[src/rtl/score_bcd_sched_pkg.sv]
// Shared types and constants for the score-to-BCD conversion scheduler.
// Defaults size the datapath for an 8-digit decimal score display.
package score_bcd_sched_pkg;
  localparam int DEF_BIN_W  = 27;
  localparam int DEF_DIGITS = 8;

  typedef enum logic [1:0] {
    S_IDLE  = 2'd0,
    S_SHIFT = 2'd1,
    S_DONE  = 2'd2
  } state_t;

  function automatic logic [63:0] max_val(input int digits);
    logic [63:0] p;
    p = 64'd1;
    for (int i = 0; i < digits; i++) p = p * 64'd10;
    return p - 64'd1;
  endfunction

  localparam logic [63:0] MAX_VAL = max_val(DEF_DIGITS);
  localparam logic [4*DEF_DIGITS-1:0] BCD_NINE_ALL = {DEF_DIGITS{4'h9}};
endpackage

[src/rtl/bcd_dabble_step.sv]
// One double-dabble iteration: add 3 to every BCD digit >= 5, then shift {bcd,bin} left by one.
// Purely combinational; digit adds wrap at 4 bits and the shifted-out BCD MSB is dropped.
module bcd_dabble_step
  import score_bcd_sched_pkg::*;
#(
  parameter int BIN_W  = DEF_BIN_W,
  parameter int DIGITS = DEF_DIGITS
) (
  input  logic [4*DIGITS-1:0] bcd_in,
  input  logic [BIN_W-1:0]    bin_in,
  output logic [4*DIGITS-1:0] bcd_out,
  output logic [BIN_W-1:0]    bin_out
);
  logic [4*DIGITS-1:0] adj;

  always_comb begin
    adj = bcd_in;
    for (int d = 0; d < DIGITS; d++) begin
      if (bcd_in[4*d +: 4] >= 4'd5) adj[4*d +: 4] = bcd_in[4*d +: 4] + 4'd3;
    end
    bcd_out = {adj[4*DIGITS-2:0], bin_in[BIN_W-1]};
    bin_out = {bin_in[BIN_W-2:0], 1'b0};
  end
endmodule

[src/rtl/score_bcd_sched.sv]
// Round-robin shares one sequential double-dabble converter between live (0) and best (1) scores.
// Result registers load on the last shift edge so bcd_out is already new while out_valid is high.
module score_bcd_sched
  import score_bcd_sched_pkg::*;
#(
  parameter int BIN_W  = DEF_BIN_W,
  parameter int DIGITS = DEF_DIGITS
) (
  input  logic                clk,
  input  logic                rst,
  input  logic [1:0]          req,
  input  logic [BIN_W-1:0]    bin0,
  input  logic [BIN_W-1:0]    bin1,
  output logic [1:0]          grant,
  output logic                busy,
  output logic [4*DIGITS-1:0] bcd_out,
  output logic                out_tag,
  output logic                out_valid,
  output logic                ovf
);
  localparam int CNT_W = $clog2(BIN_W + 1);
  localparam logic [63:0] MAX_V = max_val(DIGITS);
  localparam logic [4*DIGITS-1:0] NINES = {DIGITS{4'h9}};

  state_t              state, state_nxt;
  logic                rr_ptr, win, tag_q, ovf_q;
  logic [CNT_W-1:0]    cnt;
  logic [BIN_W-1:0]    bin_sh, bin_sel, step_bin;
  logic [4*DIGITS-1:0] bcd_sh, step_bcd;

  bcd_dabble_step #(.BIN_W(BIN_W), .DIGITS(DIGITS)) u_step (
    .bcd_in  (bcd_sh),
    .bin_in  (bin_sh),
    .bcd_out (step_bcd),
    .bin_out (step_bin)
  );

  always_comb begin
    state_nxt = state;
    grant     = 2'b00;
    win       = req[rr_ptr] ? rr_ptr : ~rr_ptr;
    bin_sel   = win ? bin1 : bin0;
    busy      = (state != S_IDLE);
    out_valid = (state == S_DONE);
    case (state)
      S_IDLE: begin
        if (|req) begin
          grant[win] = 1'b1;
          state_nxt  = S_SHIFT;
        end
      end
      S_SHIFT: if (cnt == CNT_W'(1)) state_nxt = S_DONE;
      S_DONE:  state_nxt = S_IDLE;
      default: state_nxt = S_IDLE;
    endcase
  end

  always_ff @(posedge clk or posedge rst) begin
    if (rst) begin
      state   <= S_IDLE;
      rr_ptr  <= 1'b0;
      cnt     <= '0;
      bin_sh  <= '0;
      bcd_sh  <= '0;
      tag_q   <= 1'b0;
      ovf_q   <= 1'b0;
      bcd_out <= '0;
      out_tag <= 1'b0;
      ovf     <= 1'b0;
    end else begin
      state <= state_nxt;
      case (state)
        S_IDLE: begin
          if (|req) begin
            bin_sh <= bin_sel;
            bcd_sh <= '0;
            cnt    <= CNT_W'(BIN_W);
            tag_q  <= win;
            ovf_q  <= ({{(64-BIN_W){1'b0}}, bin_sel} > MAX_V);
          end
        end
        S_SHIFT: begin
          bcd_sh <= step_bcd;
          bin_sh <= step_bin;
          cnt    <= cnt - CNT_W'(1);
          // Final shift lands directly in the output registers so they are valid during DONE.
          if (cnt == CNT_W'(1)) begin
            bcd_out <= ovf_q ? NINES : step_bcd;
            out_tag <= tag_q;
            ovf     <= ovf_q;
          end
        end
        S_DONE:  rr_ptr <= ~tag_q;
        default: ;
      endcase
    end
  end
endmodule

[config.mk]
export PLATFORM = asap7
export DESIGN_NAME = score_bcd_sched
export DESIGN_NICKNAME = d
export VERILOG_FILES = /design/src/rtl/score_bcd_sched_pkg.sv /design/src/rtl/bcd_dabble_step.sv /design/src/rtl/score_bcd_sched.sv
export SDC_FILE = /design/constraint.sdc
export NUM_CORES = 1
export LEC_CHECK = 0
export BUFFER_PORTS_ARGS = -buffer_cell BUFx4_ASAP7_75t_R
export CAP_MARGIN = 40
export CORE_ASPECT_RATIO = 1.2
export CORE_UTILIZATION = 30
export CORNER = BC
export CTS_CLUSTER_DIAMETER = 10
export DETAILED_ROUTE_END_ITERATION = 12
export GPL_TIMING_DRIVEN = 0
export SYNTH_ARGS = -nofsm -noshare
export SYNTH_HDL_FRONTEND = slang
export SYNTH_HIERARCHICAL = 1
export SYNTH_MINIMUM_KEEP_SIZE = 0
export SYNTH_SLANG_ARGS = --single-unit
export TNS_END_PERCENT = 100
[constraint.sdc]
# times in ps, capacitances in fF
create_clock -name clk -period 189 [get_ports clk]
set_clock_uncertainty 15 [all_clocks]
set_input_delay 0 -clock clk [delete_from_list [all_inputs] [get_ports clk]]
set_output_delay 0 -clock clk [all_outputs]
set_load 10 [all_outputs]
# == Word-level counts from Yosys, hierarchy flattened ==
# Cells that the tools add are included.
# word_totals
register_bits,103
rom_bits,0
n_memories,0
ramBits,0
in_bits,58
latch_bits,0
# classes
mul,0
muxes,26
n_addsub,9
magnitude_cmp,12
n_reduce_logical,9
shifts,0
div_mod_pow,0
n_bitwise,2
n_eq_ne,5
# op_table
cell,count
32-bit 2-to-1 mux,2
32-bit case mux with 2 select lines,1
27-bit 2-to-1 mux,2
27-bit case mux with 2 select lines,1
"4-bit by 3-bit greater-or-equal comparator with 1-bit output, second input constant",8
"4-bit by 2-bit adder with 4-bit output, second input constant",7
4-bit 2-to-1 mux,7
"27-bit greater-than comparator, second input constant",1
5-bit case mux with 2 select lines,1
2-bit 2-to-1 mux,4
2-bit AND reduction,4
"5-bit by 1-bit == test with 1-bit output, second input constant",1
5-bit 2-to-1 mux,1
"5-bit by 1-bit subtractor with 5-bit output, second input constant",1
"1-bit by 2-bit < comparator with 1-bit output, second input constant",2
1-bit 2-to-1 mux,4
"2-bit inequality test, second input constant",2
2-bit case mux with 2 select lines,1
2-bit nonzero test,2
"3-bit by 2-bit adder with 3-bit output, second input constant",1
3-bit 2-to-1 mux,1
"2-bit by 1-bit == test with 1-bit output, second input constant",1
"2-bit == test, second input constant",1
2-bit logical NOT,1
other kinds (5),6

# == Depth between registers and ports, before layout ==
# Gate-level depths: netlist of the first run.
# depth
word_depth,9
mapped_depth,8

# == Modules after synthesis ==
# Netlist of the first run, hierarchy kept.
# modules_own_cells
mod,area_each_um2,seq_area_each_um2,cells_each,instances
score_bcd_sched,73.585,39.045,500,1
bcd_dabble_step,11.737,0.000,128,1

# == Worst setup path after synthesis of the first run ==
# OpenSTA, ideal clock, no wires.
# synth_path
kind,reg2reg
start,register state[0]
end,register bcd_out[1]
path_stages_with_launch,9
setup_ps,14.7
n_path_buf,1
arrival_ps,179.1
synth_period_minus_slack_ps,208.9
t_required_ps,159.3
path_slack_ps,-19.9
path_cell_list,DFFASRHQNx1 INVx2 AND4x1 AND3x2 NAND2x2 INVx4 BUFx6f AND3x1 AO21x2
# synth_between
elab_chain_len,2
# synth_rtl
element,line,source
start: declaration,score_bcd_sched.sv:25,"state_t state, state_nxt;"
start signal: assignment,score_bcd_sched.sv:71,state <= state_nxt;
2-bit by 1-bit == test with 1-bit output,score_bcd_sched.sv:72,case (state)
2-bit AND reduction (no line),n/a,
end signal: assignment,score_bcd_sched.sv:88,bcd_out <= ovf_q ? NINES : step_bcd;
end: declaration,score_bcd_sched.sv:16,"output logic [4*DIGITS-1:0] bcd_out,"
# No other way between the ends.
# A chain may end at the register's enable or synchronous reset.

# == Worst setup path in the final report of the first run ==
# layout_path
start,register state[0]
end,register bcd_out[9]
# The elaborated chain is that of the path after synthesis.

==> results of run 1 <==
-- repair_timing --
item                                   in CTS  in global routing
cloned                                      5                  1
setup buffers                              17                 10
pin swaps                                   9                 11
endpoints found under the hold margin      64                  0
resized for setup                          56                 12
setup endpoints to repair                 103                105
hold buffers                              137                  0
-- metal layers --
metal | global-route usage | up-vias
M1 | - | 2805
M5 | 0.0135 | 0
M2 | 0.162 | 4033
M6 | 0 | 0
M3 | 0.159 | 412
M4 | 0.0247 | 40
M7 | 0 | -
-- state kept, by name, indices dropped and copies added, names as in the netlist --
signal and flops:
bin_sh 27, cnt 5, state 2, out_tag 1, tag_q 1, rr_ptr 1
ovf_q 1, bcd_out 32, ovf 1, bcd_sh 32
-- cells in the final DEF, fill, tap and decap left out, drive strengths merged --
master,count
AND4,7
BUF,346
AO21,67
AOI221,1
AO32,32
OA31,1
OR4,2
TIEHI,103
DFFASRHQN,103
AND5,2
NOR2,29
AOI21,13
NAND2,13
XOR2,9
AO222,21
AO221,6
OA22,1
TIELO,1
OR2,1
AND2,7
OR3,21
OA211,18
OAI21,8
INV,122
AND3,48
OA21,30
-- kinds of logic (layout without fill, tap and decap cells) --
logic type / after synthesis / after routing / synth area share
AND/OR/NAND/NOR: 130 / 130 / 0.138
flip-flops: 103 / 103 / 0.458
other: 2 / 104 / 0.00103
buffers and inverters: 186 / 468 / 0.123
AO/OA/AOI/OAI: 198 / 198 / 0.264
XOR/XNOR: 9 / 9 / 0.0169
-- area by class of cell --
type | instances | area share
Buffer | 65 | 0.0522
Clock buffer | 14 | 0.0122
Clock inverter | 2 | 0.00144
Inverter | 120 | 0.0450
Multi-Input combinational cell | 337 | 0.299
Sequential cell | 103 | 0.321
Tap cell | 136 | 0.0327
Tie cell | 104 | 0.0375
Timing Repair Buffer | 267 | 0.198
-- power groups by stage --
stage	registers, mW	logic, mW	clock network, mW
floorplan	1.51	2.58	0
global route	1.51	3.46	0.487
finish	1.50	3.33	0.459
detailed placement	1.53	3.09	0
global placement	1.53	3.07	0
CTS	1.50	3.30	0.468
-- path summary, 6_finish.rpt --
path / to / slack [ps] / from
max: bcd_out[9]$_DFFE_PP0P_ / -27 / state[0]$_DFFE_PP0P_
min: bin_sh[20]$_DFFE_PP0P_ / 1 / bin0[20]
max reg2reg: bcd_out[9]$_DFFE_PP0P_ / -27 / state[0]$_DFFE_PP0P_
min reg2reg: bcd_out[22]$_DFFE_PP0P_ / 33 / bcd_out[22]$_DFFE_PP0P_
max in group asynchronous: bcd_sh[1]$_DFFE_PP0P_ / 92 / rst
min in group asynchronous: bcd_out[21]$_DFFE_PP0P_ / 5 / rst
-- critical path, cell delays in order, from the launching register on --
cell and delay (ps):
DFFASRHQNx1 45, BUFx3 18, INVx2 6, AND4x1 24, AND3x4 23, NAND2x2 12, INVx4 12, BUFx6f 15
AND3x1 19, AO21x2 13
==> flow_metrics.py, run 1 <==
metrics = {
    "outcome": {
        "status": "finished, violations left",
        "violations": "negative setup slack",
    },
    "min_path": {
        "whs_path_depth": 6,
        "hold_class": "input port to flop",
    },
    "synthesis": {
        "post-synth-top-count-cell": "INVx1",
        "synthCells": 628,
        "yosys-top-cells-count": "INVx1, DFFASRHQNx1, BUFx2, AO21x1, AND3x1",
        "netlist_top_cells_area": "DFFASRHQNx1, AO21x1, INVx1",
        "synth_area_um2": 85.3,
        "ys_seq_area_frac": 0.458,
        "ys_types": 34,
        "synth_async_sr_flop_share": 1.00,
        "synthFlopType": "DFFASRHQNx1",
        "synth_area_per_cell_um2": 0.136,
        "ys_seq_elements": 103,
        "synth_top_area_cell": "DFFASRHQNx1",
        "ys_warn_count": 33,
        "yosysTopAreaCellShare": 0.458,
    },
    "worst_setup_path": {
        "critPathKind": "flop to flop",
        "startpoint_type": "flop",
        "worstSetupEndpointType": "flop",
        "cp_max_fo": 6,
        "r2r_cells": 9,
        "arrival_ps": 238,
        "cp.required_ps": 211,
    },
    "power": {
        "p_sw_frac": 0.408,
        "pwr-share-comb": 0.630,
        "p_int_mw": 3.13,
        "p_clk_frac": 0.087,
        "p_leak_nw": 65.5,
        "seqPwrFrac": 0.283,
        "vdd_drop_max_mv": 13.4,
        "p_per_area_nw_per_um2": 43500,
        "total_power_mw": 5.28,
        "p_sw_mw": 2.15,
    },
    "timing": {
        "setup_viol": 102,
        "whs_ps": 1.46,
        "finalHoldViolations": 0,
        "slew_headroom": 0.614,
        "period_share": 1.14,
        "worst_pin_slew_ps": 124,
        "setup_slack_ps": -26.7,
        "fmax_ghz": 4.64,
        "setup_tns_ps": -2015,
        "layout_min_cycle_time_ps": 216,
        "report.final.slew_viol_count": 0,
        "rsz0062_at_grt": "yes",
    },
    "cells_and_area": {
        "fin_area_um2": 121,
        "layout.area.seq_um2": 39.0,
        "drive_gt1_frac": 0.462,
        "nets": 1065,
        "n_fill_cell": 1395,
        "multi_input_area_um2": 36.3,
        "syn_to_final_growth_pct": 42.3,
        "antenna_cells": 0,
        "utilization": 0.431,
        "final_cell_count_no_fill": 1148,
    },
    "drt": {
        "via_per_inst": 6.35,
        "top_layer": "M5",
        "m2Wirelength_um": 813,
        "first_pass_iters": 4,
        "route.m3.wl_um": 1120,
        "drt_iter0_markers": 161,
        "routed-via-count": 7290,
        "wire_per_inst_um": 1.89,
        "drtAntennaViolNets": 0,
        "routed_wl_um": 2180,
        "route.m4.wl_um": 201,
        "drc_errors": 0,
    },
    "global_routing": {
        "grt_pass1_wl_um": 3390,
        "grt_use_total": 0.0742,
        "grt_overflow": 0,
        "grt_max_degree": 42,
        "grt_pass1_vias": 6747,
    },
    "place": {
        "dp_hpwl_um": 1460,
        "globalplace.congestion": 0.556,
        "dp_worst_setup_slack_ps": -34.9,
        "port_buffers": 95,
        "place_area_um2": 104,
        "placed_cells": 963,
    },
    "floorplanning": {
        "core_um2": 282,
        "fp.dieH_um": 20.5,
        "num_rows": 68,
        "die_w_um": 17.4,
        "die_area_um2": 356,
        "initial_core_util": 0.303,
        "ios": 96,
    },
    "cts": {
        "clkTransAtPathRegs_ps": 26,
        "clkSinkCount": 103,
        "clk_latency_ps": 51,
        "htree_levels": 3,
        "cts_tree": "built",
        "root_buffer": "BUFx4",
        "cts_buffers": 9,
        "cts_buffer_depth": 2,
    },
    "flow_run": {
        "drv_cap": 0,
    },
}
Power figures use the tool's default switching activity.
==> inputs of run 2 (changes only) <==
Settings changed: SETUP_SLACK_MARGIN set to 2.0, SYNTH_HIERARCHICAL 1 to not set, SYNTH_MINIMUM_KEEP_SIZE 0 to not set.
==> flow_metrics.py, run 2 <==
metrics = {
    "outcome": {
        "status": "finished, violations left",
        "violations": "negative setup slack",
    },
    "min_path": {
        "hold_class": "input port to flop",
        "whs_path_depth": 6,
    },
    "cells_and_area": {
        "final_common_cell": "BUFx2",
        "reg_top3": "bcd_out (32), bcd_sh (32), bin_sh (27)",
        "syn_to_final_growth_pct": 54.7,
        "drive_gt1_frac": 0.461,
        "final_cell_mix": "BUFx2, DFFASRHQNx1, TIEHIx1",
        "antenna_cells": 0,
        "nets": 1059,
    },
    "timing": {
        "whs_ps": 1.84,
        "worst_pin_slew_ps": 83.3,
        "report.final.slew_viol_count": 0,
        "setup_viol": 102,
        "layout_min_cycle_time_ps": 226,
        "setup_slack_ps": -36.7,
        "finalHoldViolations": 0,
        "setup_tns_ps": -1861,
        "slew_headroom": 0.740,
        "rsz0062_at_grt": "yes",
        "fmax_ghz": 4.43,
        "period_share": 1.19,
    },
    "synthesis": {
        "synth_top_area_cell": "DFFASRHQNx1",
        "ys_types": 36,
        "synth_area_per_cell_um2": 0.150,
        "synthFlopType": "DFFASRHQNx1",
        "yosysTopAreaCellShare": 0.474,
        "ys_seq_elements": 103,
        "synthCells": 550,
        "ys_seq_area_frac": 0.474,
        "yosys-top-cells-count": "DFFASRHQNx1, AO21x1, OAI22x1, INVx1, AND3x1",
        "netlist_top_cells_area": "DFFASRHQNx1, OAI22x1, AO21x1",
        "synth_area_um2": 82.3,
        "post-synth-top-count-cell": "DFFASRHQNx1",
        "ys_warn_count": 1,
        "synth_async_sr_flop_share": 1.00,
    },
    "worst_setup_path": {
        "arrival_ps": 248,
        "cp_max_fo": 6,
        "r2r_cells": 8,
        "startpoint_type": "flop",
        "cp.required_ps": 211,
        "worstSetupEndpointType": "flop",
        "critPathKind": "flop to flop",
    },
    "flow_run": {
        "drv_cap": 0,
    },
    "floorplanning": {
        "ios": 96,
        "die_w_um": 17.1,
        "initial_core_util": 0.307,
        "core_um2": 268,
        "num_rows": 66,
        "die_area_um2": 345,
        "fp.dieH_um": 20.1,
    },
    "drt": {
        "routed-via-count": 7277,
        "drtAntennaViolNets": 0,
        "m2Wirelength_um": 813,
        "drt_iter0_markers": 185,
        "via_per_inst": 6.39,
        "wire_per_inst_um": 1.93,
        "drc_errors": 0,
        "route.m4.wl_um": 134,
        "first_pass_iters": 4,
        "route.m3.wl_um": 1150,
        "routed_wl_um": 2190,
    },
    "cts": {
        "clk_latency_ps": 52,
        "htree_levels": 3,
        "cts_buffers": 9,
        "clkSinkCount": 103,
        "cts_tree": "built",
        "root_buffer": "BUFx4",
        "clkTransAtPathRegs_ps": 23,
        "cts_buffer_depth": 2,
    },
    "place": {
        "dp_worst_setup_slack_ps": -31.1,
        "globalplace.congestion": 0.557,
        "dp_hpwl_um": 1340,
        "port_buffers": 95,
    },
    "global_routing": {
        "grt_use_total": 0.0762,
        "grt_overflow": 0,
        "grt_pass1_vias": 6801,
        "grt_max_degree": 37,
        "grt_pass1_wl_um": 3430,
    },
    "power": {
        "pwr-share-comb": 0.590,
        "p_per_area_nw_per_um2": 41700,
        "total_power_mw": 5.31,
        "p_leak_nw": 75.4,
        "p_int_mw": 2.96,
        "p_sw_frac": 0.443,
        "p_clk_frac": 0.085,
        "p_sw_mw": 2.35,
        "seqPwrFrac": 0.325,
        "vdd_drop_max_mv": 17.2,
    },
}
[run 2: final cells by class]
class | count | area, um2
timing repair inverter | 1 | 0.0729
tap | 132 | 3.85
sequential | 103 | 39.0
clock inverter | 5 | 0.714
tie | 103 | 4.51
inverter | 59 | 2.73
buffer | 28 | 4.10
timing repair buffer | 342 | 32.7
clock buffer | 11 | 1.06
fill | 1291 | 141
multi-input combinational | 354 | 38.5
[run 2: worst max-delay path, cell delays in order (launching register included)]
cell         delay (ps)
DFFASRHQNx1          56
NAND2x2              23
BUFx6f               17
BUFx3                17
AND3x1               21
AOI21x1              10
AO21x1               21
OA31x2               19
AOI22x1              10
[run 2: logic make-up after synthesis]
family	count (synthesis)	synth area share
AOI/OAI and AO/OA	209	0.292
and+or+nand+nor	136	0.149
DFF	103	0.474
buffers and inverters	92	0.0657
xor gates and xnor gates	9	0.0177
other	1	0.000532
[run 2: layer usage]
metal | up-vias | global-route usage | part of all wire
M5 | 0 | 0.0325 | 0.042
M2 | 4103 | 0.164 | 0.37
M4 | 78 | 0.0145 | 0.061
M7 | - | 0 | 0
M3 | 365 | 0.160 | 0.53
M1 | 2731 | - | -
M6 | 0 | 0 | 0
[run 2: repair_timing]
action                     CTS  global route
pin swaps                   15            31
gates resized for setup     80            62
hold endpoints to repair    88             7
hold buffers               186             7
setup endpoints to repair   99           103
setup buffers               26            18
cloned                       5             5
[run 2: stage by stage]
step | utilization | cells | area, um2
after detailed placement | 0.379 | 882 | 102
final | 0.474 | 1138 | 127
after global placement | 0.376 | 879 | 101
after global routing | 0.474 | 1138 | 127
after floorplan | - | 652 | 87.3
after CTS | 0.459 | 1113 | 123
[run 2: power groups by stage]
| stage | clock [mW] | combinational (mW) | sequential, mW |
|---|---|---|---|
| 3_3_place_gp | 0 | 2.69 | 1.75 |
| 4_1_cts | 0.455 | 2.99 | 1.72 |
| 5_1_grt | 0.474 | 3.24 | 1.75 |
| 2_1_floorplan | 0 | 2.24 | 1.70 |
| 3_5_place_dp | 0 | 2.72 | 1.75 |
| 6_report | 0.450 | 3.13 | 1.72 |
[run 2: final timing paths]
check                                        start                      end  slack (ps)
max                             rr_ptr$_DFFE_PP0P_        ovf_q$_DFFE_PP0P_         -37
min                                       bin0[25]   bin_sh[25]$_DFFE_PP0P_           2
max reg2reg                     rr_ptr$_DFFE_PP0P_        ovf_q$_DFFE_PP0P_         -37
min reg2reg                bcd_out[22]$_DFFE_PP0P_  bcd_out[22]$_DFFE_PP0P_          23
max in group asynchronous                      rst  bcd_out[24]$_DFFE_PP0P_          81
min in group asynchronous                      rst    bin_sh[3]$_DFFE_PP0P_          10
==> inputs of run 3 (changes only) <==
Settings changed: SETUP_SLACK_MARGIN 2.0 to 30.0.
==> flow_metrics.py, run 3 (synthesis gave the netlist of run 2 again) <==
metrics = {
    "outcome": {
        "status": "finished, violations left",
        "violations": "negative hold slack, negative setup slack",
    },
    "place": {
        "dp_hpwl_um": 1340,
        "placed_cells": 881,
        "place_area_um2": 103,
        "port_buffers": 95,
        "globalplace.congestion": 0.551,
        "dp_worst_setup_slack_ps": -32.1,
    },
    "global_routing": {
        "grt_overflow": 0,
        "grt_pass1_vias": 6923,
        "grt_use_total": 0.0779,
        "grt_max_degree": 41,
        "grt_pass1_wl_um": 3480,
    },
    "worst_setup_path": {
        "r2r-start": "rr_ptr$_DFFE_PP0P_",
        "worst_r2r_endpoint": "ovf_q$_DFFE_PP0P_",
        "max_stage_delay_ps": 56,
        "cp_max_fo": 3,
        "crit_family": "flip-flops",
        "r2r_setup_slack_ps": -36,
        "worstSetupEndpointType": "flop",
        "startpoint_type": "flop",
        "cpMaxStageDelayCell": "DFFASRHQNx1",
        "worstPathCellList": "INVx2 > NAND2x2 > BUFx6f > BUFx6f > AND3x1 > AO21x1 > NOR3x1 > OA31x2 > AOI22x1",
        "critPathMostFrequentCell": "BUFx6f",
        "critPathKind": "flop to flop",
        "crit_buf_inv": 3,
        "cp.required_ps": 213,
        "r2r_cells": 9,
        "arrival_ps": 249,
    },
    "drt": {
        "drt_iter0_markers": 142,
        "first_pass_iters": 3,
        "drc_errors": 0,
        "wire_per_inst_um": 1.93,
        "via_per_inst": 6.30,
        "routed_wl_um": 2200,
        "drtAntennaViolNets": 0,
        "routed-via-count": 7165,
    },
    "timing": {
        "setup_tns_ps": -1942,
        "period_share": 1.19,
        "finalHoldViolations": 1,
        "report.final.slew_viol_count": 0,
        "setup_viol": 103,
        "fmax_ghz": 4.45,
        "layout_min_cycle_time_ps": 225,
        "slew_headroom": 0.724,
        "whs_ps": -2.35,
        "rsz0062_at_grt": "yes",
        "worst_pin_slew_ps": 88.2,
        "setup_slack_ps": -35.8,
    },
    "cts": {
        "clk_latency_ps": 51,
        "cts_buffers": 9,
        "clkTransAtPathRegs_ps": 23,
        "cts_buffer_depth": 2,
        "cts_hold_buf": 189,
        "htree_levels": 3,
        "clkSinkCount": 103,
        "cts_tree": "built",
        "root_buffer": "BUFx4",
    },
    "power": {
        "total_power_mw": 5.40,
        "seqPwrFrac": 0.318,
        "p_int_mw": 3.06,
        "pwr-share-comb": 0.593,
        "vdd_drop_max_mv": 14.4,
        "p_sw_frac": 0.433,
        "p_sw_mw": 2.34,
        "p_per_area_nw_per_um2": 41900,
        "p_leak_nw": 80.3,
        "p_clk_frac": 0.089,
    },
    "cells_and_area": {
        "final_cell_count_no_fill": 1138,
        "final_common_cell": "BUFx2",
        "layout.area.seq_um2": 39.0,
        "fin_area_um2": 129,
        "drive_gt1_frac": 0.462,
        "nets": 1059,
        "multi_input_area_um2": 38.7,
        "utilization": 0.481,
        "n_fill_cell": 1276,
        "antenna_cells": 0,
        "syn_to_final_growth_pct": 56.9,
        "final_cell_mix": "BUFx2, DFFASRHQNx1, TIEHIx1",
        "reg_top3": "bcd_out (32), bcd_sh (32), bin_sh (27)",
    },
    "floorplanning": {
        "ios": 96,
        "die_w_um": 17.1,
        "num_rows": 66,
        "fp.dieH_um": 20.1,
        "die_area_um2": 345,
        "core_um2": 268,
        "initial_core_util": 0.307,
    },
    "min_path": {
        "hp-start": "req[0]",
        "hold_class": "input port to flop",
        "hold_path_end": "bin_sh[22]$_DFFE_PP0P_",
        "whs_path_depth": 7,
    },
    "flow_run": {
        "drv_cap": 0,
    },
}
[run 3: changes by cell type in the layout (fill, tap and decap cells not counted), moves of 3 or more]
cell / before / now
AO21x1: 72 / 75
AO21x2: 3 / 0
BUFx12f: 19 / 28
BUFx2: 201 / 196
BUFx3: 21 / 14
BUFx6f: 33 / 37
BUFx8: 0 / 3
NAND2x1: 36 / 33
NAND2x2: 5 / 8
[run 3: worst max-delay path by stage]
stage	to	depth (start not counted)	from	slack [ps]
after detailed placement	bcd_out[4]$_DFFE_PP0P_	8	state[0]$_DFFE_PP0P_	-32
after global routing	ovf_q$_DFFE_PP0P_	9	rr_ptr$_DFFE_PP0P_	-39
after floorplan	cnt[4]$_DFFE_PP0P_	8	state[0]$_DFFE_PP0P_	-14
after global placement	bcd_out[4]$_DFFE_PP0P_	8	state[0]$_DFFE_PP0P_	-31
after CTS	ovf_q$_DFFE_PP0P_	9	rr_ptr$_DFFE_PP0P_	-34
final	ovf_q$_DFFE_PP0P_	9	rr_ptr$_DFFE_PP0P_	-36
[run 3: layout make-up]
cell class | instances | share of cell area
timing repair buffer | 337 | 0.253
sequential | 103 | 0.302
clock inverter | 4 | 0.00260
inverter | 59 | 0.0210
buffer | 33 | 0.0450
clock buffer | 12 | 0.0112
timing repair inverter | 1 | 0.000565
tie | 103 | 0.0349
tap | 132 | 0.0298
multi-input combinational | 354 | 0.300
[run 3: power groups by stage]
stage | Clock [mW] | Combinational, mW | Sequential, mW
3_5_place_dp | 0 | 2.78 | 1.75
2_1_floorplan | 0 | 2.31 | 1.70
5_1_grt | 0.510 | 3.32 | 1.75
3_3_place_gp | 0 | 2.76 | 1.75
6_report | 0.479 | 3.21 | 1.72
4_1_cts | 0.489 | 3.17 | 1.72
[run 3: what timing repair did]
item,CTS,global route
setup endpoints to repair,105,108
endpoints found under the hold margin,87,1
pin swaps,21,18
cloned,11,1
gates resized for setup,89,9
setup buffers,34,6
[run 3: per-layer routing]
layer | wire length [um] | part of all wire | global-route usage | up-vias
M4 | 148 | 0.067 | 0.0167 | 77
M5 | 105 | 0.048 | 0.0275 | 0
M7 | 0 | 0 | 0 | -
M3 | 1170 | 0.53 | 0.171 | 389
M2 | 777 | 0.35 | 0.163 | 3968
M1 | - | - | - | 2731
M6 | 0 | 0 | 0 | 0
[run 3: worst reg2reg max path: cells and delay by family (launching register included)]
kind | cells | stage delay, ps
DFF | 1 | 56
and+or+nand+nor | 3 | 50
AOI/OAI and AO/OA | 3 | 48
buffers and inverters | 3 | 45
